**src/rtl/aoi_pipe_lanes.sv**
```systemverilog
// aoi_pipe_lanes
//   WIDTH-lane bitwise AND-OR / NOR pipeline:
//     x = (a & b) | c,  y = ~(x | d)
//   Stage 1 registers the operands, stage 2 registers x/y, and stages
//   3..STAGES carry x/y forward. Every stage has its own valid bit and loads
//   whenever it is empty or its content moves on. Empty slots therefore
//   collapse under a stall, and the input only back-pressures once every
//   stage holds a beat.
//
//   Optional feature macro: AOI_PIPE_CNT_EN adds a 16-bit beat_count output.
//   It counts transfers out and wraps from 16'hFFFF to 0.
//
// Ports
//   clk         in   1      clock, rising edge
//   reset       in   1      synchronous active-high reset
//   valid_in    in   1      a/b/c/d carry a beat
//   ready_in    out  1      block accepts a beat this cycle
//   a,b,c,d     in   WIDTH  operand lanes
//   valid_out   out  1      x/y carry a result
//   ready_out   in   1      downstream takes the result this cycle
//   x,y         out  WIDTH  result lanes
//   beat_count  out  16     results delivered (AOI_PIPE_CNT_EN only)
module aoi_pipe_lanes #(
  parameter int WIDTH  = 1,
  parameter int STAGES = 2
) (
  input  logic             clk,
  input  logic             reset,
  input  logic             valid_in,
  output logic             ready_in,
  input  logic [WIDTH-1:0] a,
  input  logic [WIDTH-1:0] b,
  input  logic [WIDTH-1:0] c,
  input  logic [WIDTH-1:0] d,
  output logic             valid_out,
  input  logic             ready_out,
  output logic [WIDTH-1:0] x,
  output logic [WIDTH-1:0] y
`ifdef AOI_PIPE_CNT_EN
  ,
  output logic [15:0]      beat_count
`endif
);

  logic [STAGES:1]  v;
  logic [STAGES:1]  load;
  logic             carry;
  logic [WIDTH-1:0] a_q, b_q, c_q, d_q;
  logic [WIDTH-1:0] x_q [2:STAGES];
  logic [WIDTH-1:0] y_q [2:STAGES];
  logic [WIDTH-1:0] x_c, y_c;

  // A stage may load when it, or any stage downstream of it, is empty, or
  // when the output is being taken. Walking from the output backwards gives
  // load[i] = !v[i] | load[i+1]. That is equivalent to !v[i] | (v[i] & load[i+1]).
  always_comb begin
    load  = '0;
    carry = ready_out;
    for (int i = STAGES; i >= 1; i--) begin
      carry   = !v[i] | carry;
      load[i] = carry;
    end
  end

  assign x_c = (a_q & b_q) | c_q;
  assign y_c = ~(x_c | d_q);

  assign ready_in  = load[1] & !reset;
  assign valid_out = v[STAGES] & !reset;
  assign x         = x_q[STAGES];
  assign y         = y_q[STAGES];

  // Data registers only capture a valid beat. A bubble therefore leaves the
  // last delivered result on x/y instead of shuffling stale data.
  always_ff @(posedge clk) begin
    if (reset) begin
      v   <= '0;
      a_q <= '0;
      b_q <= '0;
      c_q <= '0;
      d_q <= '0;
      for (int i = 2; i <= STAGES; i++) begin
        x_q[i] <= '0;
        y_q[i] <= '0;
      end
    end else begin
      if (load[1]) begin
        v[1] <= valid_in;
        if (valid_in) begin
          a_q <= a;
          b_q <= b;
          c_q <= c;
          d_q <= d;
        end
      end
      if (load[2]) begin
        v[2] <= v[1];
        if (v[1]) begin
          x_q[2] <= x_c;
          y_q[2] <= y_c;
        end
      end
      for (int i = 3; i <= STAGES; i++) begin
        if (load[i]) begin
          v[i] <= v[i-1];
          if (v[i-1]) begin
            x_q[i] <= x_q[i-1];
            y_q[i] <= y_q[i-1];
          end
        end
      end
    end
  end

`ifdef AOI_PIPE_CNT_EN
  always_ff @(posedge clk) begin
    if (reset) begin
      beat_count <= '0;
    end else if (valid_out && ready_out) begin
      beat_count <= beat_count + 16'd1;
    end
  end
`else
  // Delivered-beat counter is not built in this configuration.
`endif

endmodule

```
**config.mk**
```make
export PLATFORM = ihp-sg13g2
export DESIGN_NAME = aoi_pipe_lanes
export DESIGN_NICKNAME = d
export VERILOG_FILES = /design/src/rtl/aoi_pipe_lanes.sv
export SDC_FILE = /design/constraint.sdc
export NUM_CORES = 1
export LEC_CHECK = 0
export BUFFER_PORTS_ARGS = -buffer_cell sg13g2_buf_2
export CAP_MARGIN = 30
export CORE_AREA = 20 20 83 86
export CTS_CLUSTER_DIAMETER = 60
export CTS_CLUSTER_SIZE = 5
export DETAILED_ROUTE_END_ITERATION = 16
export DIE_AREA = 0 0 103 106
export PLACE_DENSITY = 0.44
export SYNTH_ARGS = -nofsm -noshare
export SYNTH_HDL_FRONTEND = slang
export SYNTH_SLANG_ARGS = --single-unit
```
**constraint.sdc**
```tcl
create_clock -name clk -period 0.8 [get_ports clk]
set_input_delay 0.12 -clock clk [delete_from_list [all_inputs] [get_ports clk]]
set_output_delay 0.12 -clock clk [all_outputs]
set_load 0.01 [all_outputs]
```
* After elaboration in Yosys (flattened, before gate mapping)
Memory sizes are Yosys's and may differ from the RTL's. Cells that the tools add are included.
Storage, ports and cells: bits in registers 6, memory bits (writable) 2, input port bits 8, memories kept 2
Memory list:
- x_q | depth 1, bits a word 1, read ports 1, clocked after Yosys merged registers in 0, write ports 1, line 49 | logic [WIDTH-1:0] x_q [2:STAGES];
- y_q | depth 1, bits a word 1, read ports 1, clocked after Yosys merged registers in 0, write ports 1, line 50 | logic [WIDTH-1:0] y_q [2:STAGES];
Cells by class: multiplexer cells 8, bitwise gates (word level) 10, reduce and logical (&&, ||, !) cells 4
Operator list (count):
- 1-bit two-way mux | 8
- 1-bit OR | 6
- 1-bit AND | 3
- 1-bit logical NOT | 3
- 2-bit AND reduction | 1
- 1-bit NOT | 1

* Logic depth before layout (Yosys ltp)
Gate-level depths: netlist of the first run.
depth in word-level cells 6, depth in mapped cells 3, depth with buffers taken out 3

* Least setup slack after synthesis of the first run
No wires, ideal clock.
path type register to register, from register v[2] (netlist name), to register a_q, library setup time 118 ps, data arrival time 557 ps, data required time 682 ps, path slack 125 ps, cell stages (with the launch flop) 4, path buffers 0, period minus slack after synthesis 675 ps, path through dfrbpq_1 nor2b_2 a21oi_2 mux2_1
On the way: cells in the longest elaborated chain, start to end 4
Ends and longest elaborated chain:
- start, declared | line 45 | logic [STAGES:1] v;
- start signal, assigned by index | line 105 | v[i] <= v[i-1];
- 1-bit logical NOT | line 60 | carry = !v[i] | carry;
- 1-bit OR (2 in series) | line 60
- 2-bit AND reduction (no line)
- end signal, assigned | line 78 | a_q <= '0;
- end signal, assigned | line 90 | a_q <= a;
- end, declared | line 48 | logic [WIDTH-1:0] a_q, b_q, c_q, d_q;
Every way passes these cells. A chain may end at the register's enable or synchronous reset.

* Final worst setup path of the first run
Same ends and word-level chain as after synthesis.

==> results of run 1 <==
## cell type report
type                       count  share of cell area (%)
multi-input combinational     27                   31.38
tie                            8                   6.238
timing repair buffer          16                   15.59
sequential                     8                   42.11
clock buffer                   3                   2.924
inverter                       3                   1.754
## report_power, final
part | switching, mW | internal, mW | total [mW]
sequential | 0.00881 | 0.567 | 0.576
clock | 0.0820 | 0.0741 | 0.156
combinational | 0.0363 | 0.0468 | 0.0831
## cell usage in the layout, fill, tap and decap left out, types with 2 or more instances in the layout
cell and n:
dfrbpq_1 8, buf_1 3, nor2_1 2, mux2_1 4
a21oi_1 6, buf_2 15, nor2b_1 8, tiehi 8
inv_1 3
## through the flow
| step | util, % | setup TNS (ps) | hold slack (ps) |
|---|---|---|---|
| after floorplan | - | 0 | 214.5 |
| after global placement | 23.13 | 0 | 282.8 |
| after detailed placement | 23.13 | 0 | 289.7 |
| after CTS | 24.28 | 0 | 129.7 |
| after global routing | 24.66 | -45.46 | 122.6 |
| final | 24.66 | 0 | 137.8 |
## what timing repair did
| action | 4_1_cts | 5_1_grt |
|---|---|---|
| setup buffers | 2 | 2 |
| hold endpoints to repair | 0 | 0 |
| cloned | 0 | 0 |
| endpoints found under the setup margin | 1 | 5 |
## Yosys cell counts (all sizes together)
cell and instances:
buf 1, a21oi 7, tiehi 1, nand4 1
and3 1, nand2b 1, nor2b 9, dfrbpq 8
o21ai 1, mux2 4, nor2 2, inv 3
nor3 1
## state kept, by name, indices dropped and copies added, names as in the netlist
| register | count |
|---|---|
| x_q | 1 |
| b_q | 1 |
| c_q | 1 |
| y_q | 1 |
| a_q | 1 |
| v | 2 |
| d_q | 1 |
## worst register-to-register path, stage delays in order, from the launching register on
cell and delay, ps:
dfrbpq_1 180, nor2b_2 90, buf_2 80, a21oi_2 130
mux2_1 190
## how the worst min path moves through the flow
stage          startpoint  slack [ps]  depth (start not counted)      to
2_1_floorplan    valid_in         210                          2    v[1]
3_3_place_gp       x_q[2]         280                          2  x_q[2]
3_5_place_dp       x_q[2]         290                          2  x_q[2]
4_1_cts          valid_in         130                          3    v[1]
5_1_grt          valid_in         120                          3    v[1]
6_report         valid_in         140                          3    v[1]
## cells by family after synthesis
| kind of cell | count (synthesis) | share of synthesized area, % |
|---|---|---|
| muxes | 4 | 10.15 |
| AOI/OAI and AO/OA | 8 | 10.91 |
| other | 1 | 1.015 |
| buffers and inverters | 4 | 3.299 |
| and+or+nand+nor | 15 | 19.80 |
| DFF | 8 | 54.82 |
## layer usage
| metal | share of wire [%] | global-route usage (%) |
|---|---|---|
| Metal4 | 0.37 | 0 |
| Metal2 | 56 | 4.138 |
| Metal3 | 44 | 3.588 |
| Metal5 | 0 | 0 |
==> flow_summary.json, run 1 <==
{
  "outcome": "finished clean",
  "layout-area-overhead-vs-synth_pct": 30.20,
  "fmax_ghz": 1.279,
  "netlist_instances": 40,
  "ant_nets": 0,
  "critPathLaunchType": "flip-flop",
  "pin_count_of_the_biggest_net_entering_global_routing": 9,
  "grtUsageTotal_pct": 1.917,
  "clk_pin_slew_ps": 50,
  "final-hold-violation-count": 0,
  "fin_skew_ps": 3.265,
  "critical_path.max_stage_delay_ps": 190,
  "critPathRequiredTime_ps": 840,
  "fanout_violations": 0,
  "synth_cell_type_count": 15,
  "ctsHtreeMaxLevel": 1,
  "timing.critical_path.fanout_max": 4,
  "fraction_of_final_layout_cells_with_drive_strength_greater_than_1_pct": 27.69,
  "initial_antenna_violation_count": 0,
  "drt_iter0_drc": 6,
  "register_bit_count_reported_by_yosys": 8,
  "avgViaCountPerCell": 4.831,
  "tcrit_tclk_final_pct": 97.70,
  "grt_pass1_vias": 355,
  "synth_top_area_cell": "dfrbpq_1",
  "routed-wl-metal3_um": 584,
  "worstSetupEndpoint": "a_q",
  "die_area_um2": 10920,
  "antenna-diode-count": 0,
  "path_depth": 4,
  "num-fill-cells": 288,
  "tritoncts_sink_count": 8,
  "cts-root-buf": "buf_2",
  "worstPathBufferInverterCount": 1,
  "syn_area_per_cell_um2": 17.87,
  "portbufs": 11,
  "worst_setup_path_category": "flip-flop to flip-flop",
  "floorplan.initialDensity_pct": 18.94,
  "hold_path_class": "input pin to flip-flop",
  "path_delay_family": "multiplexers",
  "multiInputGateArea_um2": 292.1,
  "grt_setup_unrepaired": "yes",
  "crit_path_top_delay_cell": "mux2_1",
  "post_cts_hold_buffer_count": 0,
  "post_cts.resized_instances": 0,
  "worst_r2r_path_depth": 4,
  "netlist_top_cells_area": "dfrbpq_1, mux2_1, nor2b_1",
  "place_area_um2": 872.7,
  "worstReg2RegStart": "v[2]",
  "max-vdd-ir-drop_mv": 4.957,
  "insertion_delay_ps": 150,
  "r2r_end": "a_q",
  "wl_metal2_um": 749,
  "core_region_area_um2": 3774,
  "dpl.cell_count": 58,
  "powerDensity_nw_per_um2": 876.1,
  "chipWidth_um": 103,
  "slew_viol_final": 0,
  "via_count": 314,
  "number_of_buffers_created_by_cts": 3,
  "total_chip_power_uw": 815.5,
  "final.min_clock_period_ps": 781.6,
  "worstSetupEndpointType": "flip-flop",
  "synth.top_cell.area_share_pct": 54.82,
  "yosysWarningCount": 1,
  "nWellTaps": 0,
  "leakagePower_nw": 176.7,
  "drc_errors": 0,
  "r2r_slack_ps": 20,
  "finalSetupViolCount": 0,
  "final_critical_path_setup_slack_ps": 18.44,
  "worst_pin_slew_ps": 137.0,
  "die_height_um": 106,
  "row_count": 16,
  "ys_seq_area_share_pct": 54.82,
  "cts_tree": "built",
  "crit_path_cell_chain": "nor2b_2, buf_2, a21oi_2, mux2_1",
  "nNetsFinal": 75,
  "final_cells": 65,
  "drv_cap": 0,
  "gp_congestion": 0.4936,
  "routed_wl_um": 1339,
  "fin_area_um2": 930.8,
  "detailedRoute.firstPassIterationCount": 4,
  "synth_area_um2": 714.9,
  "startpoint": "v[2]",
  "worstPathArrival_ps": 820,
  "grt_pass1_wl_um": 2131,
  "max_slew_margin_pct": 94.54,
  "final-seq-area_um2": 391.9,
  "boundaryPins": 12,
  "hpwlAfterDp_um": 1078,
  "cts.path.max_buffers": 2,
  "grt-ovfl-total": 0,
  "metal4RoutedLength_um": 5,
  "wire_per_inst_um": 20.60,
  "preCtsSetupSlack_ps": 56.02
}
Power figures use the tool's default switching activity.
==> inputs of run 2 (changes only) <==
==> constraint.sdc (replaced) <==
create_clock -name clk -period 0.8 [get_ports clk]
set_input_delay 0.08 -clock clk [delete_from_list [all_inputs] [get_ports clk]]
set_output_delay 0.08 -clock clk [all_outputs]
set_load 0.01 [all_outputs]
==> flow_summary.json, run 2 (synthesis gave the netlist of run 1 again) <==
{
  "outcome": "finished clean",
  "hpwlAfterDp_um": 1065,
  "die_height_um": 106,
  "pin_count_of_the_biggest_net_entering_global_routing": 8,
  "grt_setup_unrepaired": "yes",
  "worstPathBufferInverterCount": 1,
  "powerDensity_nw_per_um2": 892.2,
  "num-fill-cells": 280,
  "grtUsageTotal_pct": 1.965,
  "final_cells": 65,
  "routed_wl_um": 1332,
  "hold_path_class": "input pin to flip-flop",
  "critPathLaunchType": "flip-flop",
  "grt_util_metal2_pct": 5.195,
  "tcrit_tclk_final_pct": 94.10,
  "critical_path.max_stage_delay_ps": 190,
  "final_critical_path_setup_slack_ps": 47.19,
  "via_count": 312,
  "worstPathArrival_ps": 670,
  "ant_nets": 0,
  "worst_pin_slew_ps": 150.7,
  "antenna-diode-count": 0,
  "core_region_area_um2": 3774,
  "groute.layer.metal4.usage_pct": 0,
  "wire_per_inst_um": 20.49,
  "post_cts_hold_buffer_count": 0,
  "grt_pass1_vias": 335,
  "fin_tns_setup_ps": 0,
  "fin_area_um2": 927.2,
  "fanout_violations": 0,
  "crit_path_top_delay_cell": "dfrbpq_1",
  "worst_setup_path_category": "flip-flop to output port",
  "chipWidth_um": 103,
  "fmax_ghz": 1.328,
  "cts_tree": "built",
  "crit_path_cell_chain": "nor2b_2, a21oi_2, buf_2",
  "initial_antenna_violation_count": 0,
  "clk_pin_slew_ps": 50,
  "cts.path.max_buffers": 2,
  "floorplan.initialDensity_pct": 18.94,
  "routed-wl-metal3_um": 585,
  "cts-root-buf": "buf_2",
  "nNetsFinal": 75,
  "layout-area-overhead-vs-synth_pct": 29.70,
  "wl_metal2_um": 742,
  "detailedRoute.firstPassIterationCount": 2,
  "final-hold-violation-count": 0,
  "fin_skew_ps": 2.125,
  "path_delay_family": "flip-flops",
  "nWellTaps": 0,
  "grt_pass1_wl_um": 2124,
  "drt_iter0_drc": 3,
  "metal4RoutedLength_um": 4,
  "drv_cap": 0,
  "timing.critical_path.fanout_max": 4,
  "most_congested_layer_reported_by_global_routing": "Metal2",
  "finalSetupViolCount": 0,
  "worstSetupEndpointType": "output port",
  "groute.layer.metal3.usage_pct": 2.995,
  "layout_commonest_cell": "buf_2",
  "fraction_of_final_layout_cells_with_drive_strength_greater_than_1_pct": 26.15,
  "tritoncts_sink_count": 8,
  "place_area_um2": 880.0,
  "critPathRequiredTime_ps": 720,
  "drc_errors": 0,
  "row_count": 16,
  "max_slew_margin_pct": 93.99,
  "leakagePower_nw": 178.4,
  "portbufs": 11,
  "largest_register_ffs": 2,
  "number_of_buffers_created_by_cts": 3,
  "boundaryPins": 12,
  "max_flop_register": "v",
  "max-vdd-ir-drop_mv": 6.090,
  "layout_common_cells": "buf_2, nor2b_1, dfrbpq_1, tiehi",
  "dpl.cell_count": 60,
  "die_area_um2": 10920,
  "grt-ovfl-total": 0,
  "gp_congestion": 0.4933,
  "avgViaCountPerCell": 4.800,
  "ctsHtreeMaxLevel": 1,
  "slew_viol_final": 0,
  "preCtsSetupSlack_ps": 92.96,
  "final.min_clock_period_ps": 752.8,
  "total_chip_power_uw": 827.2,
  "insertion_delay_ps": 160
}
==> run 2: cell count changes in the layout (fill, tap and decap cells not counted) <==
cell / change
buf_1: +2
a21oi_1: -1
a21oi_2: +1
buf_2: -1
buf_4: -1
==> run 2: repair_timing <==
item | 4_1_cts | 5_1_grt
cloned | 0 | 0
pin swaps | 0 | 0
resized for setup | 0 | 1
setup buffers | 0 | 3
endpoints found under the setup margin | 1 | 4
==> run 2: tightest hold or removal path: cells and delay by family <==
family	cells	cell delay [ps]
compound gates	1	40
simple gates	1	30
buf+inv	1	60
==> run 2: final timing paths <==
kind         cells past startpoint  slack [ps]  endpoint     start
min reg2reg                      2         290    x_q[2]    x_q[2]
max                              3          50  ready_in      v[2]
min                              3          80      v[1]  valid_in
max reg2reg                      3          50       a_q      v[2]
==> run 2: layout make-up <==
type                       count  area, um2  share of cell area (%)
clock buffer                   3      27.22                   2.935
inverter                       3      16.33                   1.761
multi-input combinational     27      297.6                   32.09
sequential                     8      391.9                   42.27
tie                            8      58.06                   6.262
timing repair buffer          16      136.1                   14.68
==> run 2: report_power, final <==
group / switching, mW / total, mW / internal [mW]
combinational: 0.0363 / 0.0816 / 0.0453
clock: 0.0954 / 0.170 / 0.0743
sequential: 0.00881 / 0.576 / 0.567
==> run 2: metrics by stage <==
step / utilization, % / hold slack (ps)
finish: 24.57 / 81.47
CTS: 23.85 / 84.09
detailed placement: 23.32 / 255.5
floorplan: - / 174.5
global route: 24.57 / 69.08
global placement: 23.32 / 248.1
==> run 2: layer usage <==
metal | vias to the layer above | share of wire (%)
Metal5 | - | 0
Metal4 | 0 | 0.30
Metal1 | 183 | -
Metal2 | 127 | 56
Metal3 | 2 | 44
==> inputs of run 3 (changes only) <==
--- a/config.mk
+++ b/config.mk
@@ -7,12 +7,14 @@
 export LEC_CHECK = 0
 export BUFFER_PORTS_ARGS = -buffer_cell sg13g2_buf_2
 export CAP_MARGIN = 30
+export CELL_PAD_IN_SITES_DETAIL_PLACEMENT = 1
+export CELL_PAD_IN_SITES_GLOBAL_PLACEMENT = 2
 export CORE_AREA = 20 20 83 86
 export CTS_CLUSTER_DIAMETER = 60
 export CTS_CLUSTER_SIZE = 5
 export DETAILED_ROUTE_END_ITERATION = 16
 export DIE_AREA = 0 0 103 106
-export PLACE_DENSITY = 0.44
+export PLACE_DENSITY = 0.57
 export SYNTH_ARGS = -nofsm -noshare
 export SYNTH_HDL_FRONTEND = slang
 export SYNTH_SLANG_ARGS = --single-unit
==> flow_summary.json, run 3 (synthesis gave the netlist of run 1 again) <==
{
  "total_chip_power_uw": 819.9,
  "fanout_violations": 0,
  "nNetsFinal": 72,
  "grt_pass1_wl_um": 2174,
  "path_delay_family": "flip-flops",
  "grt_pass1_vias": 350,
  "worstSetupEndpointType": "flip-flop",
  "initial_antenna_violation_count": 0,
  "detailedRoute.firstPassIterationCount": 2,
  "fmax_ghz": 1.310,
  "via_count": 309,
  "cts.path.max_buffers": 2,
  "tritoncts_sink_count": 8,
  "grt_setup_unrepaired": "yes",
  "grtUsageTotal_pct": 1.936,
  "insertion_delay_ps": 160,
  "leakagePower_nw": 175.5,
  "final.min_clock_period_ps": 763.3,
  "num-fill-cells": 290,
  "layout_commonest_cell": "buf_2",
  "timing.critical_path.fanout_max": 4,
  "portbufs": 11,
  "avgViaCountPerCell": 4.984,
  "worst_r2r_path_depth": 3,
  "wire_per_inst_um": 21.53,
  "core_region_area_um2": 3774,
  "grt-ovfl-total": 0,
  "routed_wl_um": 1335,
  "cts-root-buf": "buf_2",
  "worst_pin_slew_ps": 145.3,
  "clk_pin_slew_ps": 50,
  "outcome": "finished clean",
  "gp_congestion": 0.4885,
  "row_count": 16,
  "critPathLaunchType": "flip-flop",
  "ant_nets": 0,
  "hold-path-cell-count": 3,
  "worst_setup_path_category": "flip-flop to flip-flop",
  "hpwlAfterDp_um": 1087,
  "critical_path.max_stage_delay_ps": 200,
  "max_slew_margin_pct": 94.21,
  "boundaryPins": 12,
  "antenna-diode-count": 0,
  "drc_errors": 0,
  "layout-area-overhead-vs-synth_pct": 27.16,
  "slew_viol_final": 0,
  "powerDensity_nw_per_um2": 901.9,
  "crit_path_cell_chain": "nor2b_2, a21oi_2, mux2_1",
  "ctsHtreeMaxLevel": 1,
  "crit_path_top_delay_cell": "dfrbpq_2",
  "nWellTaps": 0,
  "max-vdd-ir-drop_mv": 3.140,
  "chipWidth_um": 103,
  "drv_cap": 0,
  "floorplan.initialDensity_pct": 18.94,
  "layout_common_cells": "buf_2, nor2b_1, tiehi, dfrbpq_1, a21oi_1",
  "die_height_um": 106,
  "drt_iter0_drc": 19,
  "largest_register_ffs": 2,
  "fraction_of_final_layout_cells_with_drive_strength_greater_than_1_pct": 30.65,
  "finalSetupViolCount": 0,
  "worstPathArrival_ps": 800,
  "pin_count_of_the_biggest_net_entering_global_routing": 9,
  "fin_skew_ps": 5.352,
  "critPathRequiredTime_ps": 840,
  "path_depth": 3,
  "die_area_um2": 10920,
  "cts_tree": "built",
  "final-hold-violation-count": 0,
  "max_flop_register": "v",
  "number_of_buffers_created_by_cts": 3,
  "worstPathBufferInverterCount": 0,
  "hold_path_class": "input pin to flip-flop",
  "fin_hold_ws_ps": 91.58,
  "tcrit_tclk_final_pct": 95.42
}
run 3: changes by cell type in the layout (fill, tap and decap cells not counted), sizes merged:
cell | before | now
buf | 19 | 16
run 3: path summary, 6_finish.rpt:
check	startpoint	to	slack, ps
max	v[2]	c_q	40
min	valid_in	v[1]	90
max reg2reg	v[2]	c_q	40
min reg2reg	x_q[2]	x_q[2]	300
run 3: cell type report:
| class | instances | area (um2) | share of cell area, % |
|---|---|---|---|
| sequential | 8 | 393.7 | 43.31 |
| multi-input combinational | 27 | 297.6 | 32.73 |
| timing repair buffer | 13 | 116.1 | 12.77 |
| tie | 8 | 58.06 | 6.387 |
| clock buffer | 3 | 27.22 | 2.994 |
| inverter | 3 | 16.33 | 1.796 |
run 3: metrics by stage:
| step | setup slack, ps | cells | util, % | setup TNS, ps | instance area, um2 |
|---|---|---|---|---|---|
| floorplan | 124.6 | 47 | - | 0 | 765.7 |
| global placement | 90.92 | 59 | 23.17 | 0 | 874.5 |
| detailed placement | 83.78 | 59 | 23.17 | 0 | 874.5 |
| CTS | 2.483 | 61 | 23.70 | 0 | 894.5 |
| global route | -13.70 | 62 | 24.09 | -13.70 | 909.0 |
| finish | 36.66 | 62 | 24.09 | 0 | 909.0 |
run 3: layer usage:
| metal | track usage [%] | vias to the layer above | wire length (um) |
|---|---|---|---|
| Metal5 | 0 | - | 0 |
| Metal4 | 0 | 0 | 0 |
| Metal1 | - | 176 | - |
| Metal2 | 4.184 | 133 | 606 |
| Metal3 | 3.621 | 0 | 729 |
run 3: worst min-delay path, cell delays in order:
cell,delay (ps)
buf_2,60
a21oi_1,40
nor2_1,30
run 3: power breakdown:
group	total (mW)	internal (mW)	switching [mW]
clock	0.163	0.0742	0.0891
combinational	0.0795	0.0439	0.0356
sequential	0.577	0.568	0.00898
run 3: timing repair:
action	in CTS	in global routing
endpoints found under the setup margin	1	2
resized for setup	0	2
hold endpoints to repair	0	0
hold buffers	0	0
setup buffers	0	1
